This run uses the ASAP7 PDK with modified .lib files. The gates' delay, capacitance and power values were changed, so the results differ from those of the original ASAP7. The other PDK files (.lef, .gds, wire RC) are unchanged.

**src/rtl/alu_pkg.sv**
```systemverilog
// Shared encodings for the sequential ALU: operation codes, FSM states
// and the kinds of single-bit shift step.
package alu_pkg;

    localparam logic [3:0] ADD = 4'd0;
    localparam logic [3:0] SUB = 4'd1;
    localparam logic [3:0] AND = 4'd2;
    localparam logic [3:0] OR  = 4'd3;
    localparam logic [3:0] XOR = 4'd4;
    localparam logic [3:0] NOT = 4'd5;
    localparam logic [3:0] SLA = 4'd6;
    localparam logic [3:0] SRA = 4'd7;
    localparam logic [3:0] SRL = 4'd8;

    typedef enum logic [1:0] {
        IDLE  = 2'd0,
        SHIFT = 2'd1,
        DONE  = 2'd2
    } state_t;

    typedef enum logic [1:0] {
        SK_SLA = 2'd0,
        SK_SRA = 2'd1,
        SK_SRL = 2'd2
    } shift_kind_t;

    // True for the three iterative shift operations.
    function automatic logic is_shift(input logic [3:0] f);
        return (f == SLA) || (f == SRA) || (f == SRL);
    endfunction

endpackage

```
**src/rtl/alu_seq_core_if.sv**
```systemverilog
// Operand/result bus of the sequential ALU.
//
// Handshake: each side is a valid/ready pair. A transfer happens on a rising
// clock edge where valid && ready. The source holds valid and its payload
// stable until that edge; ready may depend combinationally on state but never
// on the same-cycle valid of the opposite direction.
interface alu_seq_core_if #(
    parameter int WIDTH = 32
);
    localparam int SHW = $clog2(WIDTH);

    logic             in_valid;
    logic             in_ready;
    logic [WIDTH-1:0] a;
    logic [WIDTH-1:0] b;
    logic [SHW-1:0]   shamt;
    logic [3:0]       funct;
    logic             out_valid;
    logic             out_ready;
    logic [WIDTH-1:0] result;
    logic             flag_z;
    logic             flag_n;
    logic             flag_c;
    logic             flag_v;
    logic             err;

    modport master (
        output in_valid, a, b, shamt, funct, out_ready,
        input  in_ready, out_valid, result, flag_z, flag_n, flag_c, flag_v, err
    );

    modport slave (
        input  in_valid, a, b, shamt, funct, out_ready,
        output in_ready, out_valid, result, flag_z, flag_n, flag_c, flag_v, err
    );

endinterface

```
**src/rtl/alu_shift_step.sv**
```systemverilog
// Combinational single-bit shift used once per SHIFT cycle. Reports the bit
// that falls off and whether a left shift flipped the sign bit.
module alu_shift_step
    import alu_pkg::*;
#(
    parameter int WIDTH = 32
) (
    input  logic [WIDTH-1:0] data_i,
    input  shift_kind_t      kind_i,
    output logic [WIDTH-1:0] data_o,
    output logic             bit_out_o,
    output logic             sign_chg_o
);

    // One-bit shift selected by kind; right shifts never report a sign change.
    always_comb begin
        data_o     = data_i;
        bit_out_o  = 1'b0;
        sign_chg_o = 1'b0;
        case (kind_i)
            SK_SLA: begin
                data_o     = {data_i[WIDTH-2:0], 1'b0};
                bit_out_o  = data_i[WIDTH-1];
                sign_chg_o = data_i[WIDTH-1] ^ data_i[WIDTH-2];
            end
            SK_SRA: begin
                data_o    = {data_i[WIDTH-1], data_i[WIDTH-1:1]};
                bit_out_o = data_i[0];
            end
            SK_SRL: begin
                data_o    = {1'b0, data_i[WIDTH-1:1]};
                bit_out_o = data_i[0];
            end
            default: ;
        endcase
    end

endmodule

```
**src/rtl/alu_seq_core.sv**
```systemverilog
// Registered ALU with valid/ready handshakes. Single-cycle ops produce a
// result one cycle after accept; shifts iterate one bit per cycle.
module alu_seq_core
    import alu_pkg::*;
#(
    parameter int WIDTH = 32
) (
    input  logic           clk,
    input  logic           rst_n,
    alu_seq_core_if.slave  bus,
    output state_t         state_o
);

    localparam int SHW = $clog2(WIDTH);

    state_t           state_q, state_d;
    logic             out_valid_q, out_valid_d;
    logic [WIDTH-1:0] result_q, result_d;
    logic             z_q, z_d, n_q, n_d, c_q, c_d, v_q, v_d, err_q, err_d;
    logic [SHW-1:0]   cnt_q, cnt_d;
    shift_kind_t      kind_q, kind_d;

    logic             accept, consume, start_shift;
    logic [WIDTH:0]   sum, diff;
    logic [WIDTH-1:0] op_res;
    logic             op_c, op_v, op_err;
    shift_kind_t      op_kind;
    logic [WIDTH-1:0] step_data;
    logic             step_bit, step_sgn;

    assign bus.in_ready = (state_q == IDLE) && (!out_valid_q || bus.out_ready);
    assign accept       = bus.in_valid && bus.in_ready;
    assign consume      = out_valid_q && bus.out_ready;
    assign start_shift  = is_shift(bus.funct) && (bus.shamt != '0);

    assign sum  = {1'b0, bus.a} + {1'b0, bus.b};
    assign diff = {1'b0, bus.a} - {1'b0, bus.b};

    // The working register doubles as the shift accumulator.
    alu_shift_step #(.WIDTH(WIDTH)) u_step (
        .data_i     (result_q),
        .kind_i     (kind_q),
        .data_o     (step_data),
        .bit_out_o  (step_bit),
        .sign_chg_o (step_sgn)
    );

    // Decode the presented operation into its one-cycle result and flags.
    always_comb begin
        op_res  = '0;
        op_c    = 1'b0;
        op_v    = 1'b0;
        op_err  = 1'b0;
        op_kind = SK_SLA;
        case (bus.funct)
            ADD: begin
                op_res = sum[WIDTH-1:0];
                op_c   = sum[WIDTH];
                op_v   = (bus.a[WIDTH-1] == bus.b[WIDTH-1]) && (sum[WIDTH-1] != bus.a[WIDTH-1]);
            end
            SUB: begin
                op_res = diff[WIDTH-1:0];
                op_c   = !diff[WIDTH];
                op_v   = (bus.a[WIDTH-1] != bus.b[WIDTH-1]) && (diff[WIDTH-1] != bus.a[WIDTH-1]);
            end
            AND: op_res = bus.a & bus.b;
            OR:  op_res = bus.a | bus.b;
            XOR: op_res = bus.a ^ bus.b;
            NOT: op_res = ~bus.a;
            SLA: op_res = bus.a;
            SRA: begin
                op_res  = bus.a;
                op_kind = SK_SRA;
            end
            SRL: begin
                op_res  = bus.a;
                op_kind = SK_SRL;
            end
            default: op_err = 1'b1;
        endcase
    end

    // Next state: only a shift with a non-zero amount visits SHIFT/DONE.
    always_comb begin
        state_d = state_q;
        case (state_q)
            IDLE:    if (accept && start_shift) state_d = SHIFT;
            SHIFT:   if (cnt_q == SHW'(1)) state_d = DONE;
            DONE:    if (consume) state_d = IDLE;
            default: state_d = IDLE;
        endcase
    end

    // Datapath next values: load on accept, step while shifting, drop valid on consume.
    always_comb begin
        out_valid_d = out_valid_q;
        result_d    = result_q;
        z_d         = z_q;
        n_d         = n_q;
        c_d         = c_q;
        v_d         = v_q;
        err_d       = err_q;
        cnt_d       = cnt_q;
        kind_d      = kind_q;
        if (consume) out_valid_d = 1'b0;
        case (state_q)
            IDLE: begin
                if (accept) begin
                    result_d    = op_res;
                    c_d         = op_c;
                    v_d         = op_v;
                    err_d       = op_err;
                    z_d         = (op_res == '0);
                    n_d         = op_res[WIDTH-1];
                    kind_d      = op_kind;
                    cnt_d       = bus.shamt;
                    out_valid_d = !start_shift;
                end
            end
            SHIFT: begin
                result_d = step_data;
                c_d      = step_bit;
                v_d      = v_q | step_sgn;
                cnt_d    = cnt_q - SHW'(1);
                if (cnt_q == SHW'(1)) begin
                    out_valid_d = 1'b1;
                    z_d         = (step_data == '0);
                    n_d         = step_data[WIDTH-1];
                end
            end
            default: ;
        endcase
    end

    // FSM state register.
    always_ff @(posedge clk or negedge rst_n) begin
        if (!rst_n) state_q <= IDLE;
        else        state_q <= state_d;
    end

    // Datapath registers; reset aborts any shift in progress.
    always_ff @(posedge clk or negedge rst_n) begin
        if (!rst_n) begin
            out_valid_q <= 1'b0;
            result_q    <= '0;
            z_q         <= 1'b0;
            n_q         <= 1'b0;
            c_q         <= 1'b0;
            v_q         <= 1'b0;
            err_q       <= 1'b0;
            cnt_q       <= '0;
            kind_q      <= SK_SLA;
        end else begin
            out_valid_q <= out_valid_d;
            result_q    <= result_d;
            z_q         <= z_d;
            n_q         <= n_d;
            c_q         <= c_d;
            v_q         <= v_d;
            err_q       <= err_d;
            cnt_q       <= cnt_d;
            kind_q      <= kind_d;
        end
    end

    assign bus.out_valid = out_valid_q;
    assign bus.result    = result_q;
    assign bus.flag_z    = z_q;
    assign bus.flag_n    = n_q;
    assign bus.flag_c    = c_q;
    assign bus.flag_v    = v_q;
    assign bus.err       = err_q;
    assign state_o       = state_q;

endmodule

```
**src/flat_wrapper.sv**
```systemverilog
// flat-port wrapper written by rule: the top's interface ports become plain ports
module alu_seq_core_flat import alu_pkg::*;
#(
    parameter int WIDTH = 32
)
  (clk, rst_n, state_o, bus_in_valid, bus_a, bus_b, bus_shamt, bus_funct, bus_out_ready, bus_in_ready, bus_out_valid, bus_result, bus_flag_z, bus_flag_n, bus_flag_c, bus_flag_v, bus_err);
  alu_seq_core_if #(.WIDTH(WIDTH)) bus_i ();
  input  logic clk;
  input  logic rst_n;
  output state_t state_o;
  input wire logic [$bits(bus_i.in_valid)-1:0] bus_in_valid;
  input wire logic [$bits(bus_i.a)-1:0] bus_a;
  input wire logic [$bits(bus_i.b)-1:0] bus_b;
  input wire logic [$bits(bus_i.shamt)-1:0] bus_shamt;
  input wire logic [$bits(bus_i.funct)-1:0] bus_funct;
  input wire logic [$bits(bus_i.out_ready)-1:0] bus_out_ready;
  output wire logic [$bits(bus_i.in_ready)-1:0] bus_in_ready;
  output wire logic [$bits(bus_i.out_valid)-1:0] bus_out_valid;
  output wire logic [$bits(bus_i.result)-1:0] bus_result;
  output wire logic [$bits(bus_i.flag_z)-1:0] bus_flag_z;
  output wire logic [$bits(bus_i.flag_n)-1:0] bus_flag_n;
  output wire logic [$bits(bus_i.flag_c)-1:0] bus_flag_c;
  output wire logic [$bits(bus_i.flag_v)-1:0] bus_flag_v;
  output wire logic [$bits(bus_i.err)-1:0] bus_err;
  assign bus_i.in_valid = bus_in_valid;
  assign bus_i.a = bus_a;
  assign bus_i.b = bus_b;
  assign bus_i.shamt = bus_shamt;
  assign bus_i.funct = bus_funct;
  assign bus_i.out_ready = bus_out_ready;
  assign bus_in_ready = bus_i.in_ready;
  assign bus_out_valid = bus_i.out_valid;
  assign bus_result = bus_i.result;
  assign bus_flag_z = bus_i.flag_z;
  assign bus_flag_n = bus_i.flag_n;
  assign bus_flag_c = bus_i.flag_c;
  assign bus_flag_v = bus_i.flag_v;
  assign bus_err = bus_i.err;
  alu_seq_core #(.WIDTH(WIDTH)) u_core (.clk(clk), .rst_n(rst_n), .bus(bus_i), .state_o(state_o));
endmodule
```
**config.mk**
```make
export PLATFORM = asap7
export DESIGN_NAME = alu_seq_core_flat
export DESIGN_NICKNAME = d
export VERILOG_FILES = /design/src/rtl/alu_pkg.sv /design/src/rtl/alu_seq_core_if.sv /design/src/rtl/alu_shift_step.sv /design/src/rtl/alu_seq_core.sv /design/src/flat_wrapper.sv
export SDC_FILE = /design/constraint.sdc
export NUM_CORES = 1
export LEC_CHECK = 0
export ABC_CLOCK_PERIOD_IN_PS = 1180
export BUFFER_PORTS_ARGS = -buffer_cell BUFx2_ASAP7_75t_R
export CAP_MARGIN = 20
export CORE_ASPECT_RATIO = 1.1
export CORE_MARGIN = 2
export CORE_UTILIZATION = 35
export CORNER = TC
export DETAILED_ROUTE_END_ITERATION = 12
export HOLD_SLACK_MARGIN = 8.0
export PLACE_DENSITY_LB_ADDON = 0.25
export SETUP_SLACK_MARGIN = 50.0
export SYNTH_ARGS = -nofsm -noshare
export SYNTH_HDL_FRONTEND = slang
export SYNTH_SLANG_ARGS = --single-unit
export TC_NLDM_LIB_FILES = /design/modified/asap7sc7p5t_AO_RVT_TT_nldm_211120.lib /design/modified/asap7sc7p5t_INVBUF_RVT_TT_nldm_220122.lib /design/modified/asap7sc7p5t_OA_RVT_TT_nldm_211120.lib /design/modified/asap7sc7p5t_SIMPLE_RVT_TT_nldm_211120.lib /design/modified/asap7sc7p5t_SEQ_RVT_TT_nldm_220123.lib
```
**constraint.sdc**
```tcl
# times in ps, capacitances in fF
create_clock -name clk -period 1180 [get_ports clk]
set_input_delay 59 -clock clk [delete_from_list [all_inputs] [get_ports clk]]
set_output_delay 59 -clock clk [all_outputs]
set_load 3 [all_outputs]
```
**asap7_excerpts/config.mk**
```make
# Excerpt of asap7/config.mk
# The design's config.mk overrides what is set with ?=.
export DONT_USE_CELLS          = *x1p*_ASAP7* *xp*_ASAP7*
export DONT_USE_CELLS          += SDF* ICG*
export MIN_ROUTING_LAYER       ?= M2
export MIN_CLK_ROUTING_LAYER   ?= M4
export MAX_ROUTING_LAYER       ?= M7
```
**asap7_excerpts/tech.lef**
```lef
# Excerpt of asap7/lef/asap7_tech_1x_201209.lef
LAYER M1
  TYPE ROUTING ;
  DIRECTION VERTICAL ;
  PITCH 0.036 ;
  WIDTH 0.018 ;
END M1
LAYER M2
  TYPE ROUTING ;
  DIRECTION HORIZONTAL ;
  WIDTH 0.018 ;
  PITCH 0.045 0.036 ;
END M2
LAYER M3
  TYPE ROUTING ;
  DIRECTION VERTICAL ;
  PITCH 0.036 ;
  WIDTH 0.018 ;
END M3
LAYER M4
  TYPE ROUTING ;
  DIRECTION HORIZONTAL ;
  PITCH 0.048 ;
  WIDTH 0.024 ;
END M4
LAYER M5
  TYPE ROUTING ;
  DIRECTION VERTICAL ;
  PITCH 0.048 ;
  WIDTH 0.024 ;
END M5
LAYER M6
  TYPE ROUTING ;
  DIRECTION HORIZONTAL ;
  PITCH 0.064 ;
  WIDTH 0.032 ;
END M6
LAYER M7
  TYPE ROUTING ;
  DIRECTION VERTICAL ;
  PITCH 0.064 ;
  WIDTH 0.032 ;
  TYPE ROUTING ;
  DIRECTION VERTICAL ;
END M7
# Excerpt of asap7/lef/asap7sc7p5t_28_R_1x_220121a.lef
SITE asap7sc7p5t
  CLASS CORE ;
  SIZE 0.054 BY 0.270 ;
END asap7sc7p5t
```
**asap7_excerpts/setRC.tcl**
```tcl
# Excerpt of asap7/setRC.tcl
# kohm/um and fF/um, for estimates until the routed wires are extracted.
set_layer_rc -layer M2 -resistance 4.62311E-02 -capacitance 1.84542E-01
set_layer_rc -layer M3 -resistance 3.63251E-02 -capacitance 1.53955E-01
set_layer_rc -layer M4 -resistance 2.03083E-02 -capacitance 1.89434E-01
set_layer_rc -layer M5 -resistance 1.93005E-02 -capacitance 1.71593E-01
set_layer_rc -layer M6 -resistance 1.18619E-02 -capacitance 1.76146E-01
set_layer_rc -layer M7 -resistance 1.25311E-02 -capacitance 1.47030E-01
set_wire_rc -signal -resistance 3.23151E-02 -capacitance 1.73323E-01
set_wire_rc -clock -resistance 5.13971E-02 -capacitance 1.44549E-01
```
**asap7_excerpts/modified/cells.lib**
```liberty
/* Modified .lib (not the original ASAP7 values) */
/* An excerpt, not the whole library; the values are the modified ones that the flow read. It holds,
   for a selection of cell families, the type with the most total area after synthesis of the first
   run. Some cells of the worst setup path after layout of the first run are included. Delay tables
   are given for some arcs of that path, cut to the rows and columns near its slews and loads. Of an
   arc's conditions, only those that set its delay on the path are kept. Further tables are
   examples, with their first few index points only. All files have the units and conditions of the
   first. Other cells, attributes and tables are omitted. */
/* /design/modified/asap7sc7p5t_AO_RVT_TT_nldm_211120.lib (modified) */
library (asap7sc7p5t_AO_RVT_TT_nldm_211120) {
  delay_model : table_lookup;
  capacitive_load_unit (1,ff);
  leakage_power_unit : "1pW";
  time_unit : "1ps";
  voltage_unit : "1V";
  nom_voltage : 0.7;
  lu_table_template (delay_template_7x7_x1) {
    variable_1 : input_net_transition;
    variable_2 : total_output_net_capacitance;
  }
  power_lut_template (power_template_7x7_x1) {
    variable_1 : input_transition_time;
    variable_2 : total_output_net_capacitance;
  }
  cell (AO21x1_ASAP7_75t_R) {
    area : 0.08748;
    leakage_power () {
      value : 224.466;
    }
    pin (Y) {
      direction : output;
      function : "(A1 * A2) + (B)";
      internal_power () {
        related_pin : "B";
        when : "(!A1 * !A2)";
        rise_power (power_template_7x7_x1) {
          index_1 ("5, 10");
          index_2 ("0.72, 1.44");
          values ( \
            "0.0909648, 0.0946134", \
            "0.0872208, 0.0906633" \
          );
        }
      }
    }
    pin (A1) {
      direction : input;
      capacitance : 0.511543;
    }
    pin (A2) {
      direction : input;
      capacitance : 0.524418;
    }
    pin (B) {
      direction : input;
      capacitance : 0.525078;
    }
  }
  cell (AOI21x1_ASAP7_75t_R) {
    area : 0.11664;
    pin (Y) {
      direction : output;
      function : "(!A1 * !B) + (!A2 * !B)";
      timing () {
        related_pin : "B";
        timing_sense : negative_unate;
        timing_type : combinational;
        when : "(A1 * !A2)";
        cell_rise (delay_template_7x7_x1) {
          index_1 ("80, 160, 320");
          index_2 ("2.88, 5.76, 11.52");
          values ( \
            "82.238, 112.625, 161.258", \
            "108.474, 148.415, 212.776", \
            "142.346, 196.527, 281.769" \
          );
        }
      }
    }
    pin (A1) {
      direction : input;
      capacitance : 1.02352;
    }
    pin (A2) {
      direction : input;
      capacitance : 0.886226;
    }
    pin (B) {
      direction : input;
      capacitance : 1.04362;
    }
  }
}
/* /design/modified/asap7sc7p5t_INVBUF_RVT_TT_nldm_220122.lib (modified) */
library (asap7sc7p5t_INVBUF_RVT_TT_nldm_211120) {
  lu_table_template (delay_template_7x7_x1) {
    variable_1 : input_net_transition;
    variable_2 : total_output_net_capacitance;
  }
  cell (BUFx2_ASAP7_75t_R) {
    area : 0.0729;
    leakage_power () {
      value : 289.223;
    }
    pin (Y) {
      direction : output;
      function : "A";
      timing () {
        related_pin : "A";
        timing_sense : positive_unate;
        timing_type : combinational;
        cell_fall (delay_template_7x7_x1) {
          index_1 ("5, 10");
          index_2 ("5.76, 11.52, 23.04");
          values ( \
            "40.9742, 55.7818, 84.5994", \
            "43.5868, 58.3952, 87.2655" \
          );
        }
      }
    }
    pin (A) {
      direction : input;
      capacitance : 0.443452;
    }
  }
  cell (INVx1_ASAP7_75t_R) {
    area : 0.04374;
    leakage_power () {
      value : 114.596;
    }
    pin (Y) {
      direction : output;
      function : "!A";
    }
    pin (A) {
      direction : input;
      capacitance : 0.619928;
    }
  }
  cell (INVx2_ASAP7_75t_R) {
    area : 0.05832;
    pin (Y) {
      direction : output;
      function : "!A";
      timing () {
        related_pin : "A";
        timing_sense : negative_unate;
        timing_type : combinational;
        cell_rise (delay_template_7x7_x1) {
          index_1 ("40, 80");
          index_2 ("23.04, 46.08");
          values ( \
            "71.5062, 123.717", \
            "89.0998, 141.296" \
          );
        }
      }
    }
    pin (A) {
      direction : input;
      capacitance : 1.19281;
    }
  }
}
/* /design/modified/asap7sc7p5t_OA_RVT_TT_nldm_211120.lib (modified) */
library (asap7sc7p5t_OA_RVT_TT_nldm_211120) {
  lu_table_template (delay_template_7x7_x1) {
    variable_1 : input_net_transition;
    variable_2 : total_output_net_capacitance;
  }
  cell (OA21x2_ASAP7_75t_R) {
    area : 0.10206;
    leakage_power () {
      value : 389.43;
    }
    pin (Y) {
      direction : output;
      function : "(A1 * B) + (A2 * B)";
      timing () {
        related_pin : "A1";
        timing_sense : positive_unate;
        timing_type : combinational;
        cell_rise (delay_template_7x7_x1) {
          index_1 ("5, 10");
          index_2 ("1.44, 2.88");
          values ( \
            "23.9798, 28.1725", \
            "25.7088, 29.8987" \
          );
        }
      }
    }
    pin (A1) {
      direction : input;
      capacitance : 0.465935;
    }
    pin (A2) {
      direction : input;
      capacitance : 0.491308;
    }
    pin (B) {
      direction : input;
      capacitance : 0.481029;
    }
  }
}
/* /design/modified/asap7sc7p5t_SIMPLE_RVT_TT_nldm_211120.lib (modified) */
library (asap7sc7p5t_SIMPLE_RVT_TT_nldm_211120) {
  lu_table_template (delay_template_7x7_x1) {
    variable_1 : input_net_transition;
    variable_2 : total_output_net_capacitance;
  }
  power_lut_template (power_template_7x7_x1) {
    variable_1 : input_transition_time;
    variable_2 : total_output_net_capacitance;
  }
  cell (AND2x2_ASAP7_75t_R) {
    area : 0.08748;
    leakage_power () {
      value : 208.203;
    }
    pin (Y) {
      direction : output;
      function : "(A * B)";
      internal_power () {
        related_pin : "B";
        rise_power (power_template_7x7_x1) {
          index_1 ("5, 10");
          index_2 ("1.44, 2.88, 5.76");
          values ( \
            "0.220622, 0.23061, 0.240838", \
            "0.216361, 0.226239, 0.236701" \
          );
        }
      }
    }
    pin (A) {
      direction : input;
      capacitance : 0.391494;
    }
    pin (B) {
      direction : input;
      capacitance : 0.426321;
    }
  }
  cell (AND5x1_ASAP7_75t_R) {
    area : 0.11664;
    pin (Y) {
      direction : output;
      function : "(A * B * C * D * E)";
      timing () {
        related_pin : "E";
        timing_sense : positive_unate;
        timing_type : combinational;
        cell_rise (delay_template_7x7_x1) {
          index_1 ("20, 40, 80");
          index_2 ("5.76, 11.52");
          values ( \
            "110.615, 151.801", \
            "115.082, 156.3", \
            "122.228, 163.534" \
          );
        }
      }
    }
    pin (A) {
      direction : input;
      capacitance : 0.417518;
    }
    pin (B) {
      direction : input;
      capacitance : 0.378806;
    }
    pin (C) {
      direction : input;
      capacitance : 0.378055;
    }
    pin (D) {
      direction : input;
      capacitance : 0.37922;
    }
    pin (E) {
      direction : input;
      capacitance : 0.409069;
    }
  }
  cell (MAJx2_ASAP7_75t_R) {
    area : 0.13122;
    leakage_power () {
      value : 515.199;
    }
    pin (Y) {
      direction : output;
      function : "(A * B) + (A * C) + (B * C)";
      timing () {
        related_pin : "A";
        timing_sense : positive_unate;
        timing_type : combinational;
        cell_rise (delay_template_7x7_x1) {
          index_1 ("5, 10");
          index_2 ("1.44, 2.88");
          values ( \
            "41.4323, 48.7844", \
            "44.2527, 51.5901" \
          );
        }
      }
    }
    pin (A) {
      direction : input;
      capacitance : 0.448213;
    }
    pin (B) {
      direction : input;
      capacitance : 0.845782;
    }
    pin (C) {
      direction : input;
      capacitance : 0.719257;
    }
  }
  cell (NAND2x1_ASAP7_75t_R) {
    area : 0.08748;
    leakage_power () {
      value : 159.662;
    }
    pin (Y) {
      direction : output;
      function : "(!A) + (!B)";
      timing () {
        related_pin : "A";
        timing_sense : negative_unate;
        timing_type : combinational;
        cell_fall (delay_template_7x7_x1) {
          index_1 ("20, 40, 80");
          index_2 ("0.72, 1.44");
          values ( \
            "12.764, 15.7691", \
            "15.8669, 19.5709", \
            "19.5422, 24.6155" \
          );
        }
      }
    }
    pin (A) {
      direction : input;
      capacitance : 1.0892;
    }
    pin (B) {
      direction : input;
      capacitance : 1.08936;
    }
  }
  cell (NOR2x1_ASAP7_75t_R) {
    area : 0.08748;
    leakage_power () {
      value : 105.861;
    }
    pin (Y) {
      direction : output;
      function : "(!A * !B)";
      timing () {
        related_pin : "A";
        timing_sense : negative_unate;
        timing_type : combinational;
        cell_fall (delay_template_7x7_x1) {
          index_1 ("40, 80, 160");
          index_2 ("5.76, 11.52, 23.04");
          values ( \
            "47.2308, 70.9762, 117.334", \
            "63.5412, 89.1096, 135.712", \
            "86.3829, 120.198, 172.166" \
          );
        }
      }
    }
    pin (A) {
      direction : input;
      capacitance : 0.771047;
    }
    pin (B) {
      direction : input;
      capacitance : 0.783229;
    }
  }
  cell (OR2x2_ASAP7_75t_R) {
    area : 0.08748;
    leakage_power () {
      value : 316.892;
    }
    pin (Y) {
      direction : output;
      function : "(A) + (B)";
      timing () {
        related_pin : "A";
        timing_sense : positive_unate;
        timing_type : combinational;
        cell_rise (delay_template_7x7_x1) {
          index_1 ("5, 10, 20");
          index_2 ("1.44, 2.88, 5.76");
          values ( \
            "25.9792, 30.7164, 39.1905", \
            "28.4564, 33.2159, 41.6939", \
            "33.1846, 37.8826, 46.3572" \
          );
        }
      }
    }
    pin (A) {
      direction : input;
      capacitance : 0.456045;
    }
    pin (B) {
      direction : input;
      capacitance : 0.468688;
    }
  }
  cell (TIEHIx1_ASAP7_75t_R) {
    area : 0.04374;
    leakage_power () {
      value : 1.75367;
    }
    pin (H) {
      direction : output;
      function : "1";
    }
  }
  cell (XNOR2x2_ASAP7_75t_R) {
    area : 0.16038;
    leakage_power () {
      value : 444.69;
    }
    pin (Y) {
      direction : output;
      function : "(A * B) + (!A * !B)";
      timing () {
        related_pin : "A";
        timing_sense : positive_unate;
        timing_type : combinational;
        when : "B";
        cell_rise (delay_template_7x7_x1) {
          index_1 ("5, 10");
          index_2 ("1.44, 2.88");
          values ( \
            "35.7506, 41.784", \
            "37.6355, 43.6682" \
          );
        }
      }
    }
    pin (A) {
      direction : input;
      capacitance : 1.01156;
    }
    pin (B) {
      direction : input;
      capacitance : 0.977962;
    }
  }
}
/* /design/modified/asap7sc7p5t_SEQ_RVT_TT_nldm_220123.lib (modified) */
library (asap7sc7p5t_SEQ_RVT_TT_nldm_220123) {
  lu_table_template (delay_template_7x7) {
    variable_1 : input_net_transition;
    variable_2 : total_output_net_capacitance;
  }
  power_lut_template (passive_power_template_7x1) {
    variable_1 : input_transition_time;
  }
  cell (DFFASRHQNx1_ASAP7_75t_R) {
    area : 0.37908;
    leakage_power () {
      value : 401.091;
    }
    pin (QN) {
      direction : output;
      function : "IQN";
      timing () {
        related_pin : "CLK";
        timing_sense : non_unate;
        timing_type : rising_edge;
        cell_rise (delay_template_7x7) {
          index_1 ("5, 10, 20");
          index_2 ("0.72, 1.44, 2.88");
          values ( \
            "106.162, 116.898, 134.553", \
            "109.732, 120.465, 138.132", \
            "116.678, 127.446, 145.094" \
          );
        }
      }
    }
    pin (CLK) {
      direction : input;
      capacitance : 0.416609;
      internal_power () {
        when : "(!D * !RESETN * !SETN * !QN)";
        rise_power (passive_power_template_7x1) {
          index_1 ("5, 10, 20");
          values ( \
            "0.224292, 0.221851, 0.217752" \
          );
        }
      }
    }
    pin (D) {
      direction : input;
      capacitance : 0.505511;
    }
    pin (RESETN) {
      direction : input;
      capacitance : 0.665811;
    }
    pin (SETN) {
      direction : input;
      capacitance : 0.971505;
    }
    ff (IQN,IQNN) {
      clear : "!SETN";
      clocked_on : "CLK";
      next_state : "!D";
      preset : "!RESETN";
    }
  }
}
```
Results with the modified .lib:
# Word level (Yosys, flattened, before mapping)
# Index checks and enable logic that the tools add are counted.
[word_totals]
reg_bits = 47
latchBits = 0
ram_bits = 0
mem_bits_ro = 0
out_inout_bits = 41
elab_cells = 97
n_memories = 0
[op_classes]
addsub = 3
multipliers = 0
div = 0
magnitude_cmp = 0
n_eq_ne = 21
shifts = 0
muxes = 30
bitwise = 6
n_reduce_logical = 27
[op_table]
columns = ["operator", "count"]
rows = [
  ["$pmux W32 S7", 1],
  ["$pmux W32 S3", 1],
  ["$logic_not A32 Y1", 2],
  ["$pmux W32 S2", 1],
  ["$add A32 B32 Y33", 1],
  ["$sub A32 B32 Y33", 1],
  ["$and A32 B32 Y32", 1],
  ["$mux W32", 1],
  ["$not A32 Y32", 1],
  ["$or A32 B32 Y32", 1],
  ["$xor A32 B32 Y32", 1],
  ["$eq A4 B3 Y1 const B", 4],
  ["$pmux W1 S2", 8],
  ["$mux W1", 11],
  ["$pmux W5 S2", 1],
  ["$reduce_or A9 Y1", 1],
  ["$eq A4 B2 Y1 const B", 2],
  ["$logic_and A1 B1 Y1", 7],
  ["$mux W2", 3],
  ["$ne A2 B1 Y1 const B", 3],
  ["$pmux W2 S3", 1],
  ["$reduce_and A3 Y1", 2],
  ["$eq A5 B1 Y1 const B", 1],
  ["$mux W5", 1],
  ["other kinds (20)", 30],
]

# Depth between registers and ports, before layout
# Gate-level depths: netlist of the first run.
[logic_depth]
word_depth = 7
ltp_mapped = 16

# Modules after synthesis
# A second synthesis of the first run with hierarchy kept.
[hier_totals]
hier_cells = 1238
hier_area_um2 = 143.453
[modules_own_cells]
columns = ["module", "n_inst", "cells_per_inst", "area_per_inst_um2", "seq_area_each_um2"]
rows = [
  ["alu_seq_core", 1, 1086, 127.925, 17.817],
  ["alu_shift_step", 1, 152, 15.528, 0.000],
]

# Worst setup path after synthesis of the first run
# OpenSTA, ideal clock, no wires.
[synth_path]
path_kind = "input port to flip-flop"
start = "in bus_a[0]"
end = "reg u_core.z_q, in the netlist u_core.bus.flag_z"
t_arrival_ps = 831.8
t_required_ps = 1122.8
setup_slack_ps = 291.0
path_stages = 15
path_buffers = 1
cell_sequence = "BUFx2 > INVx1 > AND2x2 > FAx1 > MAJx2 > OA21x2 > AO221x1 > AO21x2 > AOI22x1 > AO21x1 > AND5x1 > AND5x1 > AND5x1 > NAND2x1 > AOI22x1"
[synth_via]
elab_chain_cells = 5
elab_cells_between_ends = 10
cone_classes = "2 x add/sub; 3 x mux; 4 x bitwise; 1 x reduce/logical"
[synth_lines]
columns = ["element", "line", "source"]
rows = [
  ["start: declaration", "flat_wrapper.sv:12", "input wire logic [$bits(bus_i.a)-1:0] bus_a;"],
  ["$add A32 B32 Y33, or another cell as far along", "alu_seq_core.sv:36", "assign sum = {1'b0, bus.a} + {1'b0, bus.b};"],
  ["$pmux W32 S7 (*)", "alu_seq_core.sv:55", "case (bus.funct)"],
  ["$logic_not A32 Y1 (*)", "alu_seq_core.sv:113", "z_d = (op_res == '0);"],
  ["$mux W1 (*)", "alu_seq_core.sv:108", "if (accept) begin"],
  ["$pmux W1 S2 (*)", "alu_seq_core.sv:106", "case (state_q)"],
  ["end signal: assignment", "alu_seq_core.sv:156", "z_q <= z_d;"],
  ["end: declaration", "alu_seq_core.sv:19", "logic z_q, z_d, n_q, n_d, c_q, c_d, v_q, v_d, err_q, err_d;"],
]
# Every way passes the cells marked *; elsewhere a longest branch is shown, timed or not. The select of a mux whose other input is x is not followed.
# A chain may end at the register's enable or synchronous reset.

# Worst setup path in the final report of the first run
[layout_path]
start = "in bus_funct[3]"
end = "reg u_core.z_q, in the netlist u_core.bus.flag_z"
[layout_via]
elab_chain_cells = 6
elab_cells_between_ends = 14
cone_classes = "8 x eq/ne; 3 x mux; 3 x reduce/logical"
[layout_lines]
columns = ["element", "line", "source"]
rows = [
  ["start: declaration", "flat_wrapper.sv:15", "input wire logic [$bits(bus_i.funct)-1:0] bus_funct;"],
  ["$eq A4 B4 Y1 or $eq A4 B3 Y1 (tied branches)", "alu_seq_core.sv:55", ""],
  ["$reduce_or A3 Y1 (no source line)", "-", ""],
  ["$pmux W32 S7 (*)", "alu_seq_core.sv:55", ""],
  ["$logic_not A32 Y1 (*)", "alu_seq_core.sv:113", ""],
  ["$mux W1 (*)", "alu_seq_core.sv:108", ""],
  ["$pmux W1 S2 (*)", "alu_seq_core.sv:106", ""],
]
# Marked as above.

# Use of the excerpt's cells after synthesis of the first run
[synth_cell_usage]
columns = ["lib_cell", "count", "area_um2"]
rows = [
  ["DFFASRHQNx1", 47, 17.817],
  ["AO21x1", 155, 13.559],
  ["AND2x2", 127, 11.110],
  ["BUFx2", 97, 7.071],
  ["OA21x2", 67, 6.838],
  ["MAJx2", 48, 6.299],
  ["NOR2x1", 57, 4.986],
  ["INVx1", 112, 4.899],
  ["XNOR2x2", 30, 4.811],
  ["NAND2x1", 51, 4.461],
  ["AOI21x1", 25, 2.916],
  ["OR2x2", 32, 2.799],
  ["AND5x1", 7, 0.816],
  ["INVx2", 2, 0.117],
  ["TIEHIx1", 1, 0.044],
  ["types not in the excerpt (29)", 459, 60.157],
  ["all cells", 1317, 148.701],
]

# Slew, load and delay along the final worst setup path of the first run
# With extracted wires. A load is pins plus wire; the timer also models wire resistance, so a delay can differ from the table's value at that load.
[layout_path_start]
path_kind = "input port to flip-flop"
port_arrival_ps = 59.0
[layout_arcs]
columns = ["lib_cell", "pins", "edge_in_out", "input_wire_delay_ps", "in_slew_ps", "load_fF", "cell_delay_ps", "out_arrival_ps"]
rows = [
  ["BUFx2", "A -> Y", "fall -> fall", 0.0, 0.2, 9.53, 46.5, 105.6],
  ["INVx2", "A -> Y", "fall -> rise", 2.3, 60.4, 25.30, 82.6, 190.4],
  ["NOR2x1", "A -> Y", "rise -> fall", 2.2, 143.7, 16.81, 133.8, 326.4],
  ["AOI21x1", "B -> Y", "fall -> rise", 3.9, 186.2, 5.87, 157.2, 487.6],
  ["AO21x1", "A2 -> Y", "rise -> rise", 0.3, 198.3, 0.53, 81.8, 569.6],
  ["AND3x1", "B -> Y", "rise -> rise", 0.0, 28.3, 0.63, 48.1, 617.8],
  ["AO21x1", "A1 -> Y", "rise -> rise", 0.0, 22.1, 1.63, 50.8, 668.6],
  ["AND5x1", "E -> Y", "rise -> rise", 0.1, 41.6, 0.60, 78.4, 747.2],
  ["AND5x1", "E -> Y", "rise -> rise", 0.1, 30.2, 0.96, 78.5, 825.8],
  ["AND5x1", "C -> Y", "rise -> rise", 0.2, 33.6, 1.26, 80.7, 906.7],
  ["NAND2x1", "A -> Y", "rise -> fall", 0.1, 37.6, 1.27, 18.2, 925.0],
  ["AOI22x1", "B2 -> Y", "fall -> rise", 0.1, 22.1, 0.78, 34.3, 959.4],
]
[layout_path_end]
t_arrival_ps = 959.5
t_required_ps = 1209.7
setup_slack_ps = 250.1

Results with the modified .lib:
==> flow_summary.json, run 1 <==
{
  "die_area_um2": 606,
  "r2r_cells": 10,
  "areaGrowthSynthToFinish_pct": 6.12,
  "drv_cap": 0,
  "utilization": 0.378,
  "m2_usage": 0.205,
  "period_minus_slack_ps": 930,
  "grt_max_degree": 48,
  "slew_violations": 0,
  "ys_async_sr_fraction": 1.00,
  "cts_tree": "done",
  "reg2reg_from": "u_core.kind_q[1]",
  "drc": 0,
  "crit_family": "simple AND/OR/NAND/NOR gates",
  "dpl_cell_area_um2": 157,
  "worstSetupEndpointType": "flop",
  "die_x_um": 23.7,
  "placed_cells": 1542,
  "start_util": 0.357,
  "synth_top_flop_cell": "DFFASRHQNx1",
  "tns_ps": 0,
  "crit_arrival_ps": 960,
  "critPathLaunchType": "input port",
  "fin_area_um2": 158,
  "htreeDepth": 2,
  "worstMarginPinSlew_ps": 238,
  "startpoint": "bus_funct[3]",
  "use_m4": 0.0226,
  "fin_skew_ps": 3.92,
  "postCtsResizedCells": 0,
  "ys_types": 44,
  "p_leak_nw": 208,
  "ys_top_cells_by_count": "AO21x1, AND2x2, INVx1, BUFx2, OA21x2",
  "instances_no_fill": 1550,
  "clk_latency_ps": 77,
  "avgSynthCellArea_um2": 0.113,
  "cts-root-buf": "BUFx8",
  "final_layout_size_suffix_gt1_frac": 0.386,
  "yosysTopAreaCellShare": 0.120,
  "rsz0062_at_grt": "no",
  "m3_usage": 0.180,
  "nFillCells": 2207,
  "yosysSeqAreaShare": 0.120,
  "finalNetCount": 1471,
  "cts.sinks": 47,
  "ant_nets": 0,
  "dr_total_vias": 13700,
  "core_um2": 417,
  "rows": 79,
  "syn-cell-area_um2": 149,
  "pre_cts_ws_ps": 177,
  "hold_viol": 0,
  "cp_num_buf_inv": 2,
  "boundaryPins": 118,
  "power_density_mw_per_mm2": 2900,
  "yosysMostFrequentCell": "AO21x1",
  "port_buffers": 117,
  "endpoint": "u_core.bus.flag_z",
  "hpwl_um": 3780,
  "clk_pin_slew_ps": 25,
  "die_h_um": 25.6,
  "antenna_cells": 0,
  "status": "finished clean",
  "synth_seq_cells": 47,
  "crit_top_cell": "AND5x1",
  "min_path_type": "in -> reg",
  "critPathRequiredTime_ps": 1210,
  "cts.path.max_buffers": 2,
  "synth_compound_area_frac": 0.448,
  "synth_comb_area_leader": "compound AO/OA/AOI/OAI gates",
  "path_cells": "BUFx2, INVx2, NOR2x1, AOI21x1, AO21x1, AND3x1, AO21x1, AND5x1, AND5x1, AND5x1, NAND2x1, AOI22x1",
  "fin_crit_sh": 0.788,
  "viasPerCell": 8.82,
  "syn_inst": 1317,
  "yosysWarnings": 1,
  "slew_headroom": 0.258,
  "worstPathMaxFanout": 26,
  "layout_setup_ws_ps": 250,
  "grt_pass1_wl_um": 6850,
  "clock.fmax_mhz": 1080,
  "dr.first_iter.drc_count": 418,
  "worst_ir_drop_vdd_mv": 1.15,
  "worstReg2RegEnd": "u_core.bus.flag_z",
  "synth_top_area_cell": "DFFASRHQNx1",
  "grt_overflow": 0,
  "synth_fa_ha_area_frac": 0.0451,
  "synth_xor_area_frac": 0.0583,
  "drt-total-wl_um": 4700,
  "cp_slowest_cell": "AOI21x1",
  "gp_congestion": 0.610,
  "wl_per_cell_um": 3.03,
  "cts_buffers": 5,
  "crit_cells": 12,
  "critPathKind": "in -> reg",
  "top_usage_layer": "M2",
  "synth.area.top_cells": "DFFASRHQNx1, AO21x1, AND2x2",
  "grt_use_total": 0.0884,
  "setup_viol": 0,
  "slowest_delay_ps": 157,
  "worst_hold_slack_ps": 10.5,
  "drtPass1Iterations": 4,
  "p_total_mw": 0.457,
  "synthSimpleGateAreaFrac": 0.237,
  "first_global_vias": 11700,
  "r2r_slack_ps": 344
}
[layer usage]
metal  wire, µm  part of all wire
M7            0                 0
M3         2230              0.47
M5          172             0.037
M4          513              0.11
M6            0                 0
M2         1790              0.38
[where the power goes]
part	total, mW	switching [mW]	internal [mW]
Combinational	0.347	0.195	0.153
Sequential	0.0794	0.0144	0.0649
Clock	0.0307	0.0141	0.0166
[final cells by class]
type	instances	area (µm²)	area share
clock buffer	6	0.948	0.00601
clock inverter	1	0.0729	0.000462
inverter	114	5.03	0.0319
multi-input combinational	1045	117	0.744
sequential	47	17.8	0.113
tap	158	4.61	0.0292
tie	47	2.06	0.0130
timing repair buffer	132	9.89	0.0626
[placed cells by master, fill, tap and decap left out, types with 5 or more instances in the layout]
cell / Yosys / layout
AND2x2: 127 / 127
AND3x1: 55 / 55
AND4x1: 16 / 16
AND5x1: 7 / 7
AO211x2: 6 / 6
AO21x1: 155 / 155
AO221x1: 55 / 55
AO22x1: 43 / 43
AO31x2: 10 / 10
AO32x1: 26 / 26
AOI211x1: 12 / 12
AOI21x1: 25 / 25
AOI221x1: 11 / 11
AOI22x1: 51 / 51
BUFx2: 97 / 119
BUFx3: 9 / 13
BUFx8: 0 / 5
DFFASRHQNx1: 47 / 47
INVx1: 112 / 111
MAJx2: 48 / 48
NAND2x1: 51 / 51
NOR2x1: 57 / 57
OA211x2: 36 / 36
OA21x2: 67 / 67
OA22x2: 6 / 6
OAI21x1: 38 / 38
OR2x2: 32 / 32
OR3x1: 21 / 21
OR4x1: 12 / 12
OR5x1: 6 / 6
TIEHIx1: 1 / 47
XNOR2x2: 30 / 30
XOR2x2: 23 / 23
[worst min-delay path by stage]
| stage | endpoint | depth (start not counted) | slack [ps] | start |
|---|---|---|---|---|
| 4_1_cts | u_core.cnt_q[2] | 3 | 10 | bus_shamt[2] |
| 5_1_grt | u_core.cnt_q[2] | 3 | 12 | bus_shamt[2] |
| 3_5_place_dp | u_core.bus.result[29] | 2 | 92 | rst_n |
| 3_3_place_gp | u_core.bus.result[29] | 2 | 91 | rst_n |
| 2_1_floorplan | u_core.bus.err | 0 | 15 | rst_n |
| 6_report | u_core.cnt_q[2] | 3 | 10 | bus_shamt[2] |
[repair_timing]
item	in CTS	in global routing
endpoints found under the hold margin	47	0
setup buffers	0	0
hold buffers	1	0
[flip-flops by register name, indices dropped and copies added (netlist names)]
signal	cells
u_core.state_o	2
u_core.bus.flag_v	1
u_core.bus.flag_z	1
u_core.kind_q	2
u_core.cnt_q	5
u_core.bus.result	32
u_core.bus.err	1
u_core.bus.flag_c	1
u_core.bus.out_valid	1
u_core.bus.flag_n	1
[logic make-up after synthesis]
logic type / after synthesis
AO/OA/AOI/OAI: 551
AND/OR/NAND/NOR: 390
buffers and inverters: 224
XOR/XNOR: 54
adder cells (fa/ha/maj): 50
flip-flops: 47
other: 1
[worst register-to-register path: stages (launching register included)]
cell and delay (ps):
DFFASRHQNx1 225, BUFx3 112, NOR2x1 41, AO21x1 57, AND2x2 40, AO21x1 65, OR4x1 59, OR5x1 65
OR4x1 54, AND2x2 40, AOI22x1 33
(Power assumes the default switching activity.)
==> run 2, diff against run 1 <==
Settings changed: ABC_CLOCK_PERIOD_IN_PS 1180 to 900.
Clock period 1180 ps to 900 ps, I/O delays scaled along.
Results with the modified .lib:
==> flow_summary.json, run 2 (synthesized netlist as in run 1, its figures left out) <==
{
  "grt_pass1_wl_um": 6880,
  "boundaryPins": 118,
  "postCtsResizedCells": 0,
  "instances_no_fill": 1597,
  "tns_ps": 0,
  "critPathKind": "in -> reg",
  "p_leak_nw": 220,
  "first_global_vias": 11900,
  "final_cell_mix": "AO21x1, AND2x2, BUFx2, INVx1, OA21x2",
  "nFillCells": 2195,
  "worst_ir_drop_vdd_mv": 1.81,
  "min_path_type": "in -> reg",
  "cts.path.max_buffers": 2,
  "grt_overflow": 0,
  "dr.first_iter.drc_count": 367,
  "gp_congestion": 0.631,
  "layout_commonest_cell": "AO21x1",
  "clock.fmax_mhz": 1230,
  "fin_skew_ps": 4.08,
  "grt_use_total": 0.0888,
  "placed_cells": 1586,
  "power_density_mw_per_mm2": 3760,
  "hpwl_um": 3830,
  "ant_nets": 0,
  "antenna_cells": 0,
  "final_layout_size_suffix_gt1_frac": 0.407,
  "hold_viol": 0,
  "die_x_um": 23.7,
  "finalNetCount": 1517,
  "cts-hold-fix-buffers": 2,
  "multiInputGateArea_um2": 117,
  "worstPathMaxFanout": 5,
  "cts-root-buf": "BUFx8",
  "htreeDepth": 2,
  "die_area_um2": 606,
  "drv_cap": 0,
  "areaGrowthSynthToFinish_pct": 8.94,
  "status": "finished clean",
  "grt_max_degree": 48,
  "largest_register_ffs": 32,
  "drc": 0,
  "layout_setup_ws_ps": 89.3,
  "cts_tree": "done",
  "setup_viol": 0,
  "critPathRequiredTime_ps": 929,
  "clk_latency_ps": 77,
  "port_buffers": 117,
  "top_usage_layer": "M2",
  "pre_cts_ws_ps": 2.67,
  "worstMarginPinSlew_ps": 217,
  "m3_usage": 0.182,
  "viasPerCell": 8.69,
  "clk_pin_slew_ps": 26,
  "rsz0062_at_grt": "no",
  "start_util": 0.357,
  "crit_arrival_ps": 840,
  "critPathLaunchType": "input port",
  "period_minus_slack_ps": 811,
  "drt-total-wl_um": 4720,
  "slew_violations": 0,
  "cts_buffers": 5,
  "worstSetupEndpointType": "flop",
  "cts.sinks": 47,
  "die_h_um": 25.6,
  "drtPass1Iterations": 4,
  "slew_headroom": 0.321,
  "dr_total_vias": 13900,
  "wl_per_cell_um": 2.95,
  "register_area_um2": 17.8,
  "use_m4": 0.0184,
  "m2_usage": 0.209,
  "fin_crit_sh": 0.901,
  "rows": 79,
  "core_um2": 417,
  "cts_setup_buffers": 0
}
==> run 2: worst paths after layout <==
check / startpoint / slack (ps) / end / depth (start not counted)
min in group asynchronous: rst_n / 27 / u_core.bus.result[25] / 4
hold / removal: bus_out_ready / 12 / u_core.bus.out_valid / 3
max in group asynchronous: rst_n / 800 / u_core.bus.result[8] / 4
setup / recovery: bus_a[0] / 89 / u_core.bus.flag_z / 15
setup reg to reg: u_core.kind_q[1] / 144 / u_core.bus.flag_z / 8
hold reg to reg: u_core.bus.flag_c / 138 / u_core.bus.flag_c / 2
==> run 2: per-layer routing <==
layer | up-vias | routed length [µm]
M3 | 955 | 2250
M6 | 0 | 0
M2 | 7773 | 1820
M5 | 0 | 157
M4 | 104 | 486
M7 | - | 0
M1 | 5053 | -
==> run 2: layout make-up <==
| cell class | count | share of cell area |
|---|---|---|
| tap | 158 | 0.0284 |
| inverter | 114 | 0.0311 |
| multi-input combinational | 1045 | 0.725 |
| clock buffer | 5 | 0.00540 |
| timing repair buffer | 178 | 0.0860 |
| clock inverter | 3 | 0.00135 |
| tie | 47 | 0.0127 |
| sequential | 47 | 0.110 |
==> run 2: metrics by stage <==
stage,cell area (µm²),utilization,power (mW),hold slack [ps]
after global routing,162,0.389,0.635,11.8
final,162,0.389,0.610,11.8
after detailed placement,161,0.385,0.565,76.7
after CTS,162,0.388,0.608,8.90
after floorplan,151,-,0.476,1.19
after global placement,161,0.385,0.564,78.0
==> run 2: where the power goes <==
part	internal, mW	leakage, nW	switching (mW)
clock	0.0214	3.05	0.0204
sequential	0.0851	11.0	0.0160
combinational	0.207	205	0.260
total	0.313	220	0.297
==> run 2: worst max-delay path, stage by stage <==
cell	delay, ps
BUFx2	31
INVx2	13
AND2x4	35
FAx1	43
MAJx2	89
OA21x2	36
AO221x1	77
AO21x2	89
AOI22x1	44
AO21x1	57
AND5x1	76
AND5x1	72
AND5x1	77
NAND2x1	19
AOI22x1	36
==> run 3, diff against run 2 <==
==> constraint.sdc (replaced) <==
# times in ps, capacitances in fF
create_clock -name clk -period 900 [get_ports clk]
set_input_delay 270 -clock clk [delete_from_list [all_inputs] [get_ports clk]]
set_output_delay 270 -clock clk [all_outputs]
set_load 3 [all_outputs]
Results with the modified .lib:
==> flow_summary.json, run 3 (synthesized netlist as in run 1, its figures left out) <==
{
  "status": "complete, but fails checks",
  "violations": "setup timing",
  "clock.fmax_mhz": 1000,
  "cts.path.max_buffers": 2,
  "clk_latency_ps": 77,
  "dr_total_vias": 15200,
  "grt_pass1_wl_um": 7430,
  "nFillCells": 2299,
  "die_h_um": 25.6,
  "htreeDepth": 2,
  "final_cell_mix": "BUFx3, AO21x1, AND2x2, INVx1, BUFx2",
  "worst_hold_slack_ps": 138,
  "dr_wl_m3_um": 2500,
  "hold_viol": 0,
  "critPathKind": "in -> reg",
  "antenna_cells": 0,
  "areaGrowthSynthToFinish_pct": 32.1,
  "fin_area_um2": 196,
  "fin_crit_sh": 1.11,
  "slew_violations": 0,
  "drc": 0,
  "drt-total-wl_um": 4990,
  "p_clk_frac": 0.075,
  "cts-root-buf": "BUFx8",
  "clk_pin_slew_ps": 24,
  "boundaryPins": 118,
  "finalNetCount": 1858,
  "first_global_vias": 13600,
  "slowest_delay_ps": 81,
  "viasPerCell": 7.87,
  "intPower_mw": 0.374,
  "core_um2": 417,
  "critPathRequiredTime_ps": 929,
  "power_density_mw_per_mm2": 3460,
  "p_leak_nw": 321,
  "die_x_um": 23.7,
  "p_switching_mw": 0.305,
  "pre_cts_ws_ps": -212,
  "min_path_type": "reg -> reg",
  "slew_headroom": 0.355,
  "port_buffers": 117,
  "worstMarginPinSlew_ps": 206,
  "period_minus_slack_ps": 996,
  "dr_wl_m4_um": 526,
  "cts-hold-fix-buffers": 0,
  "dr.first_iter.drc_count": 304,
  "dpl_cell_area_um2": 191,
  "grt_overflow": 0,
  "die_area_um2": 606,
  "r2r_cells": 10,
  "critPathLaunchType": "input port",
  "worstSetupEndpointType": "flop",
  "crit_arrival_ps": 1025,
  "grt_use_total": 0.0952,
  "hold_path_depth": 2,
  "switching_share": 0.449,
  "grt_max_degree": 48,
  "cp_slowest_cell": "AO21x2",
  "cts_buffers": 5,
  "gp_congestion": 0.621,
  "r2r_slack_ps": 119,
  "register_area_um2": 17.8,
  "worst_ir_drop_vdd_mv": 2.09,
  "layout_setup_ws_ps": -96.0,
  "hpwl_um": 4160,
  "setup_viol": 9,
  "path_cells": "BUFx12f, INVx4, AND2x4, FAx1, MAJx2, OA21x2, AO221x1, AO21x2, AOI22x1, AO21x1, AND5x1, AND5x1, AND5x1, NAND2x1, AOI22x1",
  "worstPathMaxFanout": 4,
  "wl_per_cell_um": 2.58,
  "multiInputGateArea_um2": 118,
  "wl_m2_um": 1850,
  "fin_skew_ps": 3.54,
  "largest_register_ffs": 32,
  "ant_nets": 0,
  "rows": 79,
  "p_seq_frac": 0.150,
  "layout_commonest_cell": "BUFx3",
  "cts.sinks": 47,
  "drtPass1Iterations": 4,
  "start_util": 0.357,
  "cts_tree": "done",
  "drv_cap": 0,
  "power_frac_comb": 0.776,
  "crit_top_cell": "AND5x1",
  "rsz0062_at_grt": "yes",
  "final_layout_size_suffix_gt1_frac": 0.527
}
run 3: cell types whose count changed in the layout (fill, tap and decap cells not counted), moves of 3 or more:
cell	delta
AO21x2	+3
AND2x2	-10
BUFx3	+313
AO21x1	-3
BUFx2	-17
AND2x4	+10
BUFx12f	+6
AO22x2	+4
BUFx6f	+37
INVx1	-4
AO22x1	-4
run 3: layer usage:
layer,part of all wire,track usage
M7,0,0
M6,0,0
M5,0.023,0.0139
M4,0.11,0.0212
M3,0.50,0.206
M2,0.37,0.216
run 3: area by class of cell:
type,count,area share
flip-flops and latches,47,0.0907
tie cells,47,0.0105
multi-input cells,1045,0.602
repair buffers,519,0.241
inverters,114,0.0261
clock buffers,6,0.00668
well taps,158,0.0235
run 3: timing repair:
item | CTS | global route
pin swaps | 56 | 18
setup endpoints to repair | 15 | 18
gates resized for setup | 49 | 8
setup buffers | 15 | 6
run 3: path summary, 6_finish.rpt:
check                                  startpoint               endpoint
worst min register to register  u_core.bus.flag_c      u_core.bus.flag_c
max in group asynchronous                   rst_n  u_core.bus.result[10]
min in group asynchronous                   rst_n  u_core.bus.result[26]
worst min-delay path            u_core.bus.flag_c      u_core.bus.flag_c
worst max-delay path                     bus_a[0]      u_core.bus.flag_z
worst max register to register   u_core.kind_q[1]      u_core.bus.flag_z
run 3: power by group through the flow:
stage          clock network [mW]  registers, mW  logic, mW
5_1_grt                    0.0524          0.104      0.550
2_1_floorplan                   0          0.100      0.379
3_5_place_dp                    0          0.103      0.513
6_report                   0.0508          0.102      0.527
4_1_cts                    0.0509          0.102      0.522
3_3_place_gp                    0          0.103      0.511
run 3: metrics by stage:
| step | cells | util | setup TNS (ps) | power (mW) |
|---|---|---|---|---|
| finish | 1936 | 0.471 | -449 | 0.680 |
| global route | 1936 | 0.471 | -614 | 0.705 |
| CTS | 1930 | 0.469 | -394 | 0.674 |
| detailed placement | 1909 | 0.458 | -1960 | 0.617 |
| global placement | 1909 | 0.458 | -1881 | 0.614 |
| floorplan | 1363 | - | -604 | 0.479 |
run 3: critical path: cells and delay by family:
kind,cells,cell delay (ps)
compound gates,6,321
fa+ha+maj,2,121
simple gates,5,280
buf+inv,2,30
